File: config.mk
export PLATFORM = ihp-sg13g2
export DESIGN_NAME = instr_fetch_unit
export DESIGN_NICKNAME = d
export VERILOG_FILES = /design/src/rtl/instr_fetch_unit_pkg.sv /design/src/rtl/fetch_buffer.sv /design/src/rtl/instr_fetch_unit.sv
export SDC_FILE = /design/constraint.sdc
export NUM_CORES = 1
export LEC_CHECK = 0
export BUFFER_PORTS_ARGS = -buffer_cell sg13g2_buf_2
export CORE_ASPECT_RATIO = 1.75
export CORE_MARGIN = 20
export CORE_UTILIZATION = 51
export DETAILED_ROUTE_END_ITERATION = 12
export GPL_TIMING_DRIVEN = 0
export PLACE_DENSITY = 0.81
export SLEW_MARGIN = 20
export SYNTH_ARGS = -nofsm -noshare
export SYNTH_HDL_FRONTEND = slang
export SYNTH_SLANG_ARGS = --single-unit
export TNS_END_PERCENT = 1
File: constraint.sdc
create_clock -name clk_i -period 1.25 [get_ports clk_i]
set_clock_uncertainty 0.05 [all_clocks]
set_input_delay 0.0625 -clock clk_i [delete_from_list [all_inputs] [get_ports clk_i]]
set_output_delay 0.0625 -clock clk_i [all_outputs]
set_load 0.03 [all_outputs]
File: src/rtl/instr_fetch_unit_pkg.sv
// Shared types and constants for the instruction fetch unit.
// Holds the fetch FSM state encoding plus the fill/step constants.
package instr_fetch_unit_pkg;

  typedef enum logic [1:0] {
    StIdle,
    StWait,
    StDrop
  } fetch_state_e;

  localparam logic [31:0] NOP_INSTR = 32'h0000_0000;
  localparam logic [31:0] PC_STEP   = 32'd4;

endpackage

File: src/rtl/fetch_buffer.sv
// Small circular FIFO of {addr, instr} pairs between instruction memory and IF/ID.
// Clear takes priority over push/pop so a redirect always leaves the buffer empty.
module fetch_buffer #(
  parameter int unsigned Depth = 2
) (
  input  logic        clk_i,
  input  logic        rst_i,
  input  logic        push_i,
  input  logic        pop_i,
  input  logic        clear_i,
  input  logic [31:0] push_addr_i,
  input  logic [31:0] push_instr_i,
  output logic [31:0] head_addr_o,
  output logic [31:0] head_instr_o,
  output logic        full_o,
  output logic        empty_o
);

  localparam int unsigned PtrW = (Depth > 1) ? $clog2(Depth) : 1;
  localparam int unsigned CntW = $clog2(Depth + 1);

  logic [31:0]     addr_q  [Depth];
  logic [31:0]     instr_q [Depth];
  logic [PtrW-1:0] rd_ptr_q, wr_ptr_q;
  logic [CntW-1:0] count_q;
  logic            do_push, do_pop;

  // Depth need not be a power of two, so wrap explicitly.
  function automatic logic [PtrW-1:0] ptr_inc(input logic [PtrW-1:0] ptr);
    return (ptr == PtrW'(Depth - 1)) ? '0 : ptr + PtrW'(1);
  endfunction

  assign full_o       = (count_q == CntW'(Depth));
  assign empty_o      = (count_q == '0);
  assign do_push      = push_i & ~full_o;
  assign do_pop       = pop_i & ~empty_o;
  assign head_addr_o  = addr_q[rd_ptr_q];
  assign head_instr_o = instr_q[rd_ptr_q];

  always_ff @(posedge clk_i or negedge rst_i) begin
    if (!rst_i) begin
      rd_ptr_q <= '0;
      wr_ptr_q <= '0;
      count_q  <= '0;
      for (int i = 0; i < int'(Depth); i++) begin
        addr_q[i]  <= '0;
        instr_q[i] <= '0;
      end
    end else if (clear_i) begin
      rd_ptr_q <= '0;
      wr_ptr_q <= '0;
      count_q  <= '0;
    end else begin
      if (do_push) begin
        addr_q[wr_ptr_q]  <= push_addr_i;
        instr_q[wr_ptr_q] <= push_instr_i;
        wr_ptr_q          <= ptr_inc(wr_ptr_q);
      end
      if (do_pop) begin
        rd_ptr_q <= ptr_inc(rd_ptr_q);
      end
      if (do_push && !do_pop) begin
        count_q <= count_q + CntW'(1);
      end else if (!do_push && do_pop) begin
        count_q <= count_q - CntW'(1);
      end
    end
  end

endmodule

File: src/rtl/instr_fetch_unit.sv
// Instruction fetch: one outstanding memory read at a time feeding a small buffer.
// Taken branches flush the buffer; an in-flight read is either dropped on ack or discarded.
module instr_fetch_unit
  import instr_fetch_unit_pkg::*;
#(
  parameter logic [31:0] RESET_PC  = 32'h0000_0000,
  parameter int unsigned BUF_DEPTH = 2
) (
  input  logic        clk_i,
  input  logic        rst_i,
  input  logic        stall_i,
  input  logic        hazardDetected_i,
  input  logic        branch_i,
  input  logic [31:0] branchTarget_i,
  output logic        imem_req_o,
  output logic [31:0] imem_addr_o,
  input  logic        imem_ack_i,
  input  logic [31:0] imem_rdata_i,
  output logic [31:0] instr_o,
  output logic [31:0] instrAddr_o,
  output logic        valid_o,
  output logic        IFFlush_o
);

  fetch_state_e state_q;
  logic [31:0]  fetch_pc_q;
  logic         req_q;
  logic [31:0]  req_addr_q;

  logic        redirect, push, pop;
  logic        buf_full, buf_empty;
  logic [31:0] head_addr, head_instr;
  logic [31:0] redirect_pc;
  logic        unused_tgt_bits;

  assign redirect_pc     = {branchTarget_i[31:2], 2'b00};
  assign unused_tgt_bits = ^branchTarget_i[1:0];

  // Gated by reset so the flush pulse stays low while the unit is held in reset.
  assign redirect  = branch_i & ~stall_i & rst_i;
  assign pop       = ~buf_empty & ~stall_i & ~hazardDetected_i & ~branch_i;
  assign push      = (state_q == StWait) & imem_ack_i & ~redirect;

  assign IFFlush_o   = redirect;
  assign imem_req_o  = req_q;
  assign imem_addr_o = req_addr_q;
  assign valid_o     = ~buf_empty;
  assign instr_o     = buf_empty ? NOP_INSTR : head_instr;
  assign instrAddr_o = buf_empty ? 32'h0 : head_addr;

  always_ff @(posedge clk_i or negedge rst_i) begin
    if (!rst_i) begin
      state_q    <= StIdle;
      fetch_pc_q <= RESET_PC;
      req_q      <= 1'b0;
      req_addr_q <= '0;
    end else begin
      if (redirect) begin
        fetch_pc_q <= redirect_pc;
      end
      unique case (state_q)
        StIdle: begin
          // Count only includes buffered entries; nothing is in flight in idle.
          if (!redirect && !buf_full) begin
            req_q      <= 1'b1;
            req_addr_q <= fetch_pc_q;
            fetch_pc_q <= fetch_pc_q + PC_STEP;
            state_q    <= StWait;
          end
        end
        StWait: begin
          if (imem_ack_i) begin
            req_q   <= 1'b0;
            state_q <= StIdle;
          end else if (redirect) begin
            state_q <= StDrop;
          end
        end
        StDrop: begin
          if (imem_ack_i) begin
            req_q   <= 1'b0;
            state_q <= StIdle;
          end
        end
        default: begin
          req_q   <= 1'b0;
          state_q <= StIdle;
        end
      endcase
    end
  end

  fetch_buffer #(
    .Depth (BUF_DEPTH)
  ) u_fetch_buffer (
    .clk_i        (clk_i),
    .rst_i        (rst_i),
    .push_i       (push),
    .pop_i        (pop),
    .clear_i      (redirect),
    .push_addr_i  (req_addr_q),
    .push_instr_i (imem_rdata_i),
    .head_addr_o  (head_addr),
    .head_instr_o (head_instr),
    .full_o       (buf_full),
    .empty_o      (buf_empty)
  );

endmodule

File: ihp-sg13g2_excerpts/config.mk
# Excerpt of ihp-sg13g2/config.mk
# The design's config.mk overrides what is set with ?=.
export DONT_USE_CELLS += \
sg13g2_lgcp_1 \
sg13g2_sighold \
sg13g2_slgcp_1 \
sg13g2_dfrbp_2
export IO_PLACER_V ?= Metal2
export IO_PLACER_H ?= Metal3
export MIN_ROUTING_LAYER    ?= Metal2
export MAX_ROUTING_LAYER    ?= Metal5
File: ihp-sg13g2_excerpts/tech.lef
# Excerpt of ihp-sg13g2/lef/sg13g2_tech.lef
LAYER Metal1
  TYPE ROUTING ;
  DIRECTION HORIZONTAL ;
  PITCH 0.42 ;
  WIDTH 0.16 ;
END Metal1
LAYER Metal2
  TYPE ROUTING ;
  DIRECTION VERTICAL ;
  PITCH 0.48 ;
  WIDTH 0.20 ;
END Metal2
LAYER Metal3
  TYPE ROUTING ;
  DIRECTION HORIZONTAL ;
  PITCH 0.42 ;
  WIDTH 0.20 ;
END Metal3
LAYER Metal4
  TYPE ROUTING ;
  DIRECTION VERTICAL ;
  PITCH 0.48 ;
  WIDTH 0.20 ;
END Metal4
LAYER Metal5
  TYPE ROUTING ;
  DIRECTION HORIZONTAL ;
  PITCH 0.42 ;
  WIDTH 0.20 ;
END Metal5
# Excerpt of ihp-sg13g2/lef/sg13g2_stdcell.lef
SITE CoreSite
  CLASS CORE ;
  SIZE 0.48 BY 3.78 ;
END CoreSite
File: ihp-sg13g2_excerpts/setRC.tcl
# Excerpt of ihp-sg13g2/setRC.tcl
# kohm/um and pF/um, for estimates until the routed wires are extracted.
set_layer_rc -layer Metal2 -resistance 2.53519E-03 -capacitance 1.69121E-04
set_layer_rc -layer Metal3 -resistance 1.54329E-03 -capacitance 1.82832E-04
set_layer_rc -layer Metal4 -resistance 6.31424E-04 -capacitance 1.66454E-04
set_layer_rc -layer Metal5 -resistance 6.84051E-04 -capacitance 8.57431E-05
set_wire_rc -signal -resistance 2.07259E-03 -capacitance 1.73072E-04
set_wire_rc -clock -resistance 2.48603E-03 -capacitance 1.44812E-04
File: ihp-sg13g2_excerpts/cells.lib
/* An excerpt, not the whole library; the values are those that the flow read. Cells: for some kinds
   of gate, the type with the most total area after synthesis (run 1). It also covers part of the
   worst setup path after layout (run 1). Delay tables are given for some arcs of that path, cut to
   the rows and columns near its slews and loads. Everything else is left out. */
/* ihp-sg13g2/lib/sg13g2_stdcell_typ_1p20V_25C.lib */
library (sg13g2_stdcell_typ_1p20V_25C) {
  delay_model : table_lookup;
  capacitive_load_unit (1,pf);
  leakage_power_unit : "1pW";
  time_unit : "1ns";
  voltage_unit : "1V";
  nom_temperature : 25;
  nom_voltage : 1.2;
  operating_conditions (sg13g2_stdcell_typ_1p20V_25C) {
    process : 1;
    temperature : 25;
    voltage : 1.2;
  }
  lu_table_template (TIMING_DELAY_7x7ds1) {
    variable_1 : input_net_transition;
    variable_2 : total_output_net_capacitance;
  }
  cell (sg13g2_a21oi_1) {
    area : 9.072;
    cell_leakage_power : 114.477;
    pin (Y) {
      direction : "output";
      function : "!((A1*A2)+B1)";
      timing () {
        related_pin : "A1";
        timing_sense : negative_unate;
        timing_type : combinational;
        cell_rise (TIMING_DELAY_7x7ds1) {
          index_1 ("0.0186, 0.0966");
          index_2 ("0.001, 0.0234");
          values ( \
            "0.0469102, 0.178703", \
            "0.0726478, 0.211162" \
          );
        }
      }
    }
    pin (A1) {
      direction : "input";
      capacitance : 0.00301392;
    }
    pin (A2) {
      direction : "input";
      capacitance : 0.00304949;
    }
    pin (B1) {
      direction : "input";
      capacitance : 0.00287829;
    }
  }
  cell (sg13g2_buf_16) {
    area : 45.36;
    pin (X) {
      direction : "output";
      function : "A";
      timing () {
        related_pin : "A";
        timing_sense : positive_unate;
        timing_type : combinational;
        cell_rise (TIMING_DELAY_7x7ds1) {
          index_1 ("0.0186, 0.0966");
          index_2 ("0.001, 0.3744");
          values ( \
            "0.0559696, 0.129942", \
            "0.09361, 0.168776" \
          );
        }
      }
    }
    pin (A) {
      direction : "input";
      capacitance : 0.0170499;
    }
  }
  cell (sg13g2_buf_2) {
    area : 9.072;
    pin (X) {
      direction : "output";
      function : "A";
      timing () {
        related_pin : "A";
        timing_sense : positive_unate;
        timing_type : combinational;
        cell_rise (TIMING_DELAY_7x7ds1) {
          index_1 ("0.0186, 0.0966, 0.174");
          index_2 ("0.001, 0.0468");
          values ( \
            "0.0560683, 0.126202", \
            "0.0935084, 0.164723", \
            "0.117733, 0.190429" \
          );
        }
      }
    }
    pin (A) {
      direction : "input";
      capacitance : 0.00261926;
    }
  }
  cell (sg13g2_dfrbpq_1) {
    area : 48.9888;
    cell_leakage_power : 510.516;
    pin (Q) {
      direction : "output";
      function : "IQ";
    }
    pin (CLK) {
      direction : "input";
      capacitance : 0.00276968;
    }
    pin (D) {
      direction : "input";
      capacitance : 0.00141962;
    }
    pin (RESET_B) {
      direction : "input";
      capacitance : 0.00508666;
    }
    ff (IQ,IQN) {
      clear : "RESET_B'";
      clocked_on : "CLK";
      next_state : "D";
    }
  }
  cell (sg13g2_dfrbpq_2) {
    area : 50.8032;
    pin (Q) {
      direction : "output";
      function : "IQ";
      timing () {
        related_pin : "CLK";
        timing_sense : non_unate;
        timing_type : rising_edge;
        cell_rise (TIMING_DELAY_7x7ds1) {
          index_1 ("0.0186, 0.0966");
          index_2 ("0.001, 0.0468, 0.078");
          values ( \
            "0.167479, 0.239245, 0.282804", \
            "0.205028, 0.276785, 0.320311" \
          );
        }
      }
    }
    pin (CLK) {
      direction : "input";
      capacitance : 0.00277906;
    }
    pin (D) {
      direction : "input";
      capacitance : 0.00142328;
    }
    pin (RESET_B) {
      direction : "input";
      capacitance : 0.00513072;
    }
    ff (IQ,IQN) {
      clear : "RESET_B'";
      clocked_on : "CLK";
      next_state : "D";
    }
  }
  cell (sg13g2_mux2_1) {
    area : 18.144;
    cell_leakage_power : 246.339;
    pin (X) {
      direction : "output";
      function : "(!S*A0)+(S*A1)";
    }
    pin (A0) {
      direction : "input";
      capacitance : 0.00278055;
    }
    pin (A1) {
      direction : "input";
      capacitance : 0.00288461;
    }
    pin (S) {
      direction : "input";
      capacitance : 0.00505031;
    }
  }
  cell (sg13g2_nand2_1) {
    area : 7.2576;
    cell_leakage_power : 81.2456;
    pin (Y) {
      direction : "output";
      function : "!(A*B)";
      timing () {
        related_pin : "A";
        timing_sense : negative_unate;
        timing_type : combinational;
        cell_fall (TIMING_DELAY_7x7ds1) {
          index_1 ("0.0186, 0.0966");
          index_2 ("0.001, 0.0234, 0.039");
          values ( \
            "0.0301493, 0.124142, 0.187883", \
            "0.0529312, 0.165599, 0.230177" \
          );
        }
      }
    }
    pin (A) {
      direction : "input";
      capacitance : 0.00288593;
    }
    pin (B) {
      direction : "input";
      capacitance : 0.00297812;
    }
  }
}
* Cells and area after synthesis (run 1), for the excerpt's cell types
** Cells by type
- dfrbpq_1 :: count 199, area of all instances 9748.8 sq um
- mux2_1 :: count 156, area of all instances 2830.5 sq um
- nand2_1 :: count 111, area of all instances 805.6 sq um
- a21oi_1 :: count 68, area of all instances 616.9 sq um
- buf_16 :: count 7, area of all instances 317.5 sq um
- buf_2 :: count 6, area of all instances 54.4 sq um
- types not in the excerpt (25) :: count 267, area of all instances 2975.6 sq um
- total :: count 814, area of all instances 17349.3 sq um

* Cell delays on the worst setup path of the routed design (run 1)
With extracted wires. A load is pins plus wire; the timer also models wire resistance, so a delay can differ from the table's value at that load.
** Launch
- Kind :: register to output
- Clock arrival at the launching flip-flop :: 0.3666 ns
** Arcs
- dfrbpq_2 :: timing arc CLK->Q, transitions rise->rise, wire delay to the input 0.0000 ns, input slew 0.0280 ns, load capacitance 0.0286 pF, cell delay 0.2148 ns
- buf_8 :: timing arc A->X, transitions rise->rise, wire delay to the input 0.0004 ns, input slew 0.0691 ns, load capacitance 0.0444 pF, cell delay 0.0971 ns
- buf_16 :: timing arc A->X, transitions rise->rise, wire delay to the input 0.0007 ns, input slew 0.0361 ns, load capacitance 0.0964 pF, cell delay 0.0830 ns
- buf_2 :: timing arc A->X, transitions rise->rise, wire delay to the input 0.0009 ns, input slew 0.0370 ns, load capacitance 0.0256 pF, cell delay 0.1024 ns
- buf_8 :: timing arc A->X, transitions rise->rise, wire delay to the input 0.0006 ns, input slew 0.0620 ns, load capacitance 0.0617 pF, cell delay 0.0996 ns
- nand2_1 :: timing arc A->Y, transitions rise->fall, wire delay to the input 0.0032 ns, input slew 0.0443 ns, load capacitance 0.0110 pF, cell delay 0.0824 ns
- a21oi_1 :: timing arc A1->Y, transitions fall->rise, wire delay to the input 0.0002 ns, input slew 0.0759 ns, load capacitance 0.0089 pF, cell delay 0.1139 ns
- buf_2 :: timing arc A->X, transitions rise->rise, wire delay to the input 0.0001 ns, input slew 0.0985 ns, load capacitance 0.0343 pF, cell delay 0.1455 ns
** At the end point
- Arrival :: 1.3121 ns
- Required time :: 1.1375 ns
- Slack :: -0.1746 ns

==> flow_metrics.py, run 1 <==
metrics = {
    "detailed_routing": {
        "highest_layer": "Metal5",
        "metal2_length_mm": 25.59,
        "firstDrtPassIters": 4,
        "viasPerCell": 6.437,
        "wl_metal4_mm": 3.234,
        "routedWlPerCell_microns": 37.11,
        "vias": 7737,
        "wl_mm": 44.60,
        "drc": 0,
        "ant_nets": 0,
        "drt-initial-drc-count": 666,
        "wl_metal3_mm": 15.77,
    },
    "synth": {
        "yosys-top-cells-count": "dfrbpq_1, mux2_1, nand2_1",
        "netlist.area_leader.share_pct": 56.19,
        "syn_area_sq_um": 17350,
        "syn_inst": 814,
        "yosysTopAreaCell": "dfrbpq_1",
        "ys_warn_count": 1,
        "yosysSeqAreaShare_pct": 56.19,
        "ys.flop_type": "dfrbpq_1",
        "post-synth-top-count-cell": "dfrbpq_1",
        "syn_nets": 884,
        "ys_top_cells_by_area": "dfrbpq_1, mux2_1, nand2_1, a21oi_1, nand2b_1",
        "synth_cell_types": 31,
        "avgSynthCellArea_sq_um": 21.31,
        "ys_ff_latch": 199,
    },
    "timing": {
        "rsz0062_at_grt": "true",
        "finalHoldViolations": 0,
        "whs_ns": 0.01025,
        "drv_fanout": 1,
        "max_freq_mhz": 701.9,
        "final_max_slew_viol_count": 0,
        "slew_headroom_pct": 88.30,
        "period_needed_ns": 1.425,
        "tightestPinTransition_ns": 0.2935,
        "setup_ws_ns": -0.1746,
        "finalSetupTns_ns": -13.09,
        "finalCritPeriodShare_pct": 114.0,
        "setup_violations": 182,
    },
    "power": {
        "p_switching_mw": 9.357,
        "pwr-share-comb_pct": 39.7,
        "switching_share_pct": 28.73,
        "seqPwrFrac_pct": 42.2,
        "p_per_area_nw_per_um2": 1319,
        "p_leak_nw": 824.9,
        "clkPwrFrac_pct": 18.2,
        "p_int_mw": 23.21,
        "irDropWorstVdd_uv": 11600,
    },
    "setup_path": {
        "r2r_setup_slack_ns": -0.12,
        "crit_chain": "buf_8 > buf_16 > buf_2 > buf_8 > nand2_1 > a21oi_1 > buf_2",
        "critPathMaxStageDelay_ns": 0.21,
        "cp.arrival_ns": 1.31,
        "cp_max_fo": 8,
        "cp-end-kind": "output port",
        "required_ns": 1.14,
        "slowest_stage": "dfrbpq_2",
        "worstSetupStartpointType": "register",
        "path_class": "reg2out",
        "critPathTopFamily": "buffers and inverters",
        "path_buf_inv": 5,
    },
    "global_route": {
        "grt_max_degree": 17,
        "track_usage_pct": 11.01,
        "antenna_found_initial": 0,
        "grt_pass1_wl_mm": 61.43,
        "grt_pass1_vias": 7725,
        "overflow": 0,
    },
    "clock_tree": {
        "htree_levels": 5,
        "cts_tree": "done",
        "cts.sinks": 199,
        "ctsRootBufferMaster": "buf_8",
        "numCtsBuffers": 49,
        "clk_latency_ns": 0.37,
        "cts_buffer_depth": 3,
        "clk_pin_slew_ns": 0.03,
    },
    "layout": {
        "postLayoutCoreUtil_pct": 74.48,
        "fin_area_sq_um": 24690,
        "diodes": 0,
        "drive_gt1_share_pct": 34.94,
        "fin_nets": 1267,
        "area_delta_synth_final_pct": 42.30,
        "finalNonFillerCells": 1202,
    },
    "die": {
        "row_count": 63,
        "taps": 0,
        "die-area_sq_um": 50950,
        "initial_core_util_pct": 52.34,
        "die_w_microns": 179.4,
        "boundaryPins": 169,
        "fp.coreArea_sq_um": 33150,
        "die-height_microns": 284.0,
    },
    "placed_design": {
        "place_hpwl_mm": 29.21,
        "place_congestion": 0.5123,
        "dpl_cell_area_sq_um": 19490,
        "placed_cells": 1067,
        "io_buffers": 166,
    },
    "run_status": {
        "status": "finished, violations left",
        "violations": "fanout limit, setup timing",
    },
    "job": {
        "cap_violations": 0,
    },
    "hold_path": {
        "min_path_type": "in2async",
    },
}
[worst paths after layout]
| path | startpoint | end | cells past startpoint |
|---|---|---|---|
| worst max-delay path | u_fetch_buffer.rd_ptr_q | instr_o[20] | 7 |
| worst min-delay path | rst_i | imem_addr_o[2] | 3 |
| worst max register to register | fetch_pc_q[5] | fetch_pc_q[15] | 8 |
| worst min register to register | fetch_pc_q[0] | fetch_pc_q[0] | 1 |
| max in group asynchronous | rst_i | u_fetch_buffer.instr_q[51] | 5 |
| min in group clk_i | stall_i | fetch_pc_q[22] | 5 |
[routing by layer]
| layer | track usage [%] | vias to the layer above |
|---|---|---|
| Metal2 | 30.77 | 3687 |
| Metal5 | 0 | - |
| Metal4 | 1.038 | 2 |
| Metal3 | 13.97 | 328 |
| Metal1 | - | 3720 |
[power by group through the flow]
stage | clock, mW | combinational, mW | sequential, mW
floorplan | 0 | 5.53 | 13.6
global placement | 0 | 8.32 | 13.6
detailed placement | 0 | 8.85 | 13.6
CTS | 5.81 | 11.6 | 13.6
global route | 6.16 | 13.5 | 14.0
finish | 5.92 | 12.9 | 13.7
[placed cells by master (no fill, tap or decap), drive strengths merged]
| cell | netlist | layout |
|---|---|---|
| nand3 | 9 | 9 |
| nor3 | 7 | 7 |
| buf | 64 | 379 |
| or2 | 1 | 1 |
| a21oi | 68 | 68 |
| and2 | 5 | 5 |
| nand2b | 67 | 67 |
| dfrbpq | 199 | 199 |
| mux2 | 156 | 156 |
| nor4 | 18 | 18 |
| and4 | 3 | 3 |
| xor2 | 5 | 5 |
| o21ai | 37 | 37 |
| xnor2 | 28 | 28 |
| inv | 11 | 18 |
| nand4 | 4 | 4 |
| nand2 | 113 | 113 |
| or4 | 1 | 1 |
| dlygate4sd3 | 0 | 66 |
| nor2 | 11 | 11 |
| and3 | 4 | 4 |
| nor2b | 3 | 3 |
[cell type report]
class / count / area [sq um]
Multi-Input combinational cell: 540 / 6873
Timing Repair Buffer: 337 / 5176
Inverter: 11 / 67.13
Fill cell: 1214 / 8461
Clock inverter: 7 / 38.10
Clock buffer: 49 / 1504
Sequential cell: 199 / 9771
Buffer: 59 / 1259
[worst register-to-register path, stage delays in order, from the launching register on]
cell      delay, ns
dfrbpq_2       0.20
and3_2         0.17
nand4_1        0.19
buf_1          0.11
buf_1          0.07
buf_1          0.10
nor4_2         0.15
xnor2_1        0.13
o21ai_1        0.07
[repair_timing]
action / in CTS / in global routing
resized for setup: 281 / 87
setup endpoints to repair: 255 / 232
setup buffers: 16 / 3
pin swaps: 30 / 13
hold buffers: 65 / 1
gates cloned: 0 / 0
hold endpoints to repair: 99 / 1
[metrics by stage]
stage	worst slack [ns]	power, mW
5_1_grt	-0.2497	33.63
2_1_floorplan	0.08503	19.13
3_5_place_dp	-1.271	22.46
3_3_place_gp	-2.180	21.88
6_report	-0.1746	32.57
4_1_cts	-0.09966	31.06
[registers in the layout, summed over array words and instances, names as in the netlist]
register / cells
u_fetch_buffer.wr_ptr_q: 1
u_fetch_buffer.count_q: 2
state_q: 2
u_fetch_buffer.addr_q: 64
imem_req_o: 1
imem_addr_o: 32
u_fetch_buffer.instr_q: 64
u_fetch_buffer.rd_ptr_q: 1
fetch_pc_q: 32
[cell families after synthesis]
group / after synthesis / synth area share (%)
DFF: 199 / 56.19
AOI/OAI and AO/OA: 105 / 5.490
buffers and inverters: 75 / 6.045
xor gates and xnor gates: 33 / 2.761
muxes: 156 / 16.31
and+or+nand+nor: 246 / 13.20
Power figures use the tool's default switching activity.
==> inputs of run 2 (changes only) <==
--- a/config.mk
+++ b/config.mk
@@ -11,7 +11,7 @@
 export CORE_UTILIZATION = 51
 export DETAILED_ROUTE_END_ITERATION = 12
 export GPL_TIMING_DRIVEN = 0
-export PLACE_DENSITY = 0.81
+export PLACE_DENSITY = 0.75
 export SLEW_MARGIN = 20
 export SYNTH_ARGS = -nofsm -noshare
 export SYNTH_HDL_FRONTEND = slang
==> flow_metrics.py, run 2 (synthesis gave the netlist of run 1 again) <==
metrics = {
    "run_status": {
        "status": "finished, violations left",
        "violations": "fanout limit, setup timing",
    },
    "detailed_routing": {
        "wl_mm": 45.18,
        "vias": 7820,
        "viasPerCell": 6.426,
        "routedWlPerCell_microns": 37.13,
        "drc": 0,
        "ant_nets": 0,
        "drt-initial-drc-count": 554,
        "firstDrtPassIters": 4,
    },
    "placed_design": {
        "io_buffers": 166,
        "place_congestion": 0.5139,
        "placed_cells": 1066,
        "place_ws_ns": -1.302,
        "place_hpwl_mm": 29.40,
    },
    "setup_path": {
        "path_depth": 8,
        "cp-end-kind": "register",
        "crit_start": "fetch_pc_q[9]",
        "worstSetupStartpointType": "register",
        "r2r_setup_slack_ns": -0.14,
        "required_ns": 1.45,
        "reg2reg_from": "fetch_pc_q[9]",
        "critPathTopFamily": "simple AND/OR/NAND/NOR gates",
        "slowest_stage": "and4_2",
        "path_class": "reg2reg",
        "path_buf_inv": 3,
        "cp_max_fo": 4,
        "crit_chain": "and4_2 > nand4_1 > buf_4 > buf_16 > buf_1 > nor4_2 > xnor2_1 > o21ai_1",
        "critPathMaxStageDelay_ns": 0.23,
        "r2r-end": "fetch_pc_q[26]",
        "cp.arrival_ns": 1.59,
        "endpoint": "fetch_pc_q[26]",
        "reg2reg_depth": 8,
    },
    "layout": {
        "reg_top3": "u_fetch_buffer.addr_q (64), u_fetch_buffer.instr_q (64)",
        "diodes": 0,
        "fin_nets": 1282,
        "final_cell_mix": "dfrbpq_1, mux2_1, buf_2",
        "drive_gt1_share_pct": 34.76,
        "finalNonFillerCells": 1217,
        "final_common_cell": "dfrbpq_1",
        "area_delta_synth_final_pct": 43.69,
    },
    "die": {
        "row_count": 63,
        "die-area_sq_um": 50950,
        "initial_core_util_pct": 52.34,
        "fp.coreArea_sq_um": 33150,
        "boundaryPins": 169,
        "die-height_microns": 284.0,
        "taps": 0,
        "die_w_microns": 179.4,
    },
    "global_route": {
        "grt_pass1_vias": 7771,
        "grt_max_degree": 17,
        "overflow": 0,
        "grt_pass1_wl_mm": 60.98,
        "antenna_found_initial": 0,
        "track_usage_pct": 10.85,
    },
    "clock_tree": {
        "clk_pin_slew_ns": 0.03,
        "cts_buffer_depth": 3,
        "cts.sinks": 199,
        "cts_tree": "done",
        "clk_latency_ns": 0.38,
        "htree_levels": 5,
        "numCtsBuffers": 49,
        "ctsRootBufferMaster": "buf_8",
    },
    "timing": {
        "max_freq_mhz": 717.8,
        "whs_ns": 0.02647,
        "setup_violations": 140,
        "finalCritPeriodShare_pct": 111.5,
        "final_max_slew_viol_count": 0,
        "slew_headroom_pct": 87.93,
        "tightestPinTransition_ns": 0.3026,
        "finalSetupTns_ns": -6.616,
        "period_needed_ns": 1.393,
        "drv_fanout": 1,
        "rsz0062_at_grt": "true",
        "finalHoldViolations": 0,
        "setup_ws_ns": -0.1432,
    },
    "power": {
        "p_total_mw": 32.63,
        "irDropWorstVdd_uv": 23070,
        "p_leak_nw": 814.2,
        "p_per_area_nw_per_um2": 1309,
    },
    "hold_path": {
        "min_path_type": "in2async",
    },
    "job": {
        "cap_violations": 0,
    },
}
==> run 2: cell count changes in the layout (fill, tap and decap cells not counted), moves of 2 or more <==
cell      previous run  this run
nand2_2              8        11
a21oi_2             44        41
nor2_2               5         3
a21oi_1             24        27
dfrbpq_1           187       181
buf_1               63        79
dfrbpq_2            12        18
nor2_1               6         8
nand2_1            105       102
buf_16              48        55
buf_8              117       110
==> run 2: layout make-up <==
class,count,area [sq um]
flip-flops and latches,199,9781
repair buffers,357,5429
fillers,1196,8219
clock inverters,7,38.10
inverters,11,61.69
clock buffers,49,1504
multi-input cells,540,6862
plain buffers,54,1254
==> run 2: worst min-delay path by stage <==
| stage | start | to | cells past startpoint |
|---|---|---|---|
| floorplan | imem_ack_i | state_q[1] | 1 |
| finish | rst_i | u_fetch_buffer.addr_q[62] | 2 |
| global placement | branchTarget_i[9] | fetch_pc_q[9] | 3 |
| detailed placement | branchTarget_i[23] | fetch_pc_q[23] | 3 |
| global route | stall_i | fetch_pc_q[0] | 4 |
| CTS | rst_i | u_fetch_buffer.addr_q[62] | 2 |
==> run 2: per-stage QoR <==
stage	util, %	area (sq um)
floorplan	-	17350
global placement	56.88	18860
detailed placement	58.76	19480
CTS	72.09	23900
global route	75.21	24930
finish	75.21	24930
==> run 2: metal layers <==
metal / GRT usage [%] / vias up / wire, microns
Metal1: - / 3774 / -
Metal3: 14.66 / 291 / 16760
Metal5: 0 / - / 0
Metal2: 29.81 / 3755 / 26060
Metal4: 0.4326 / 0 / 2364
==> run 2: timing repair <==
item                                    4_1_cts  5_1_grt
endpoints found under the hold margin        98        0
pin swaps                                    26       31
hold buffers                                 65        0
gates resized for setup                     261      121
endpoints found under the setup margin      255      217
setup buffers                                27       17
==> run 2: power by group <==
| part | switching (mW) | internal, mW |
|---|---|---|
| logic | 5.89 | 7.16 |
| registers | 1.33 | 12.4 |
| clock network | 2.04 | 3.82 |
| total | 9.26 | 23.4 |
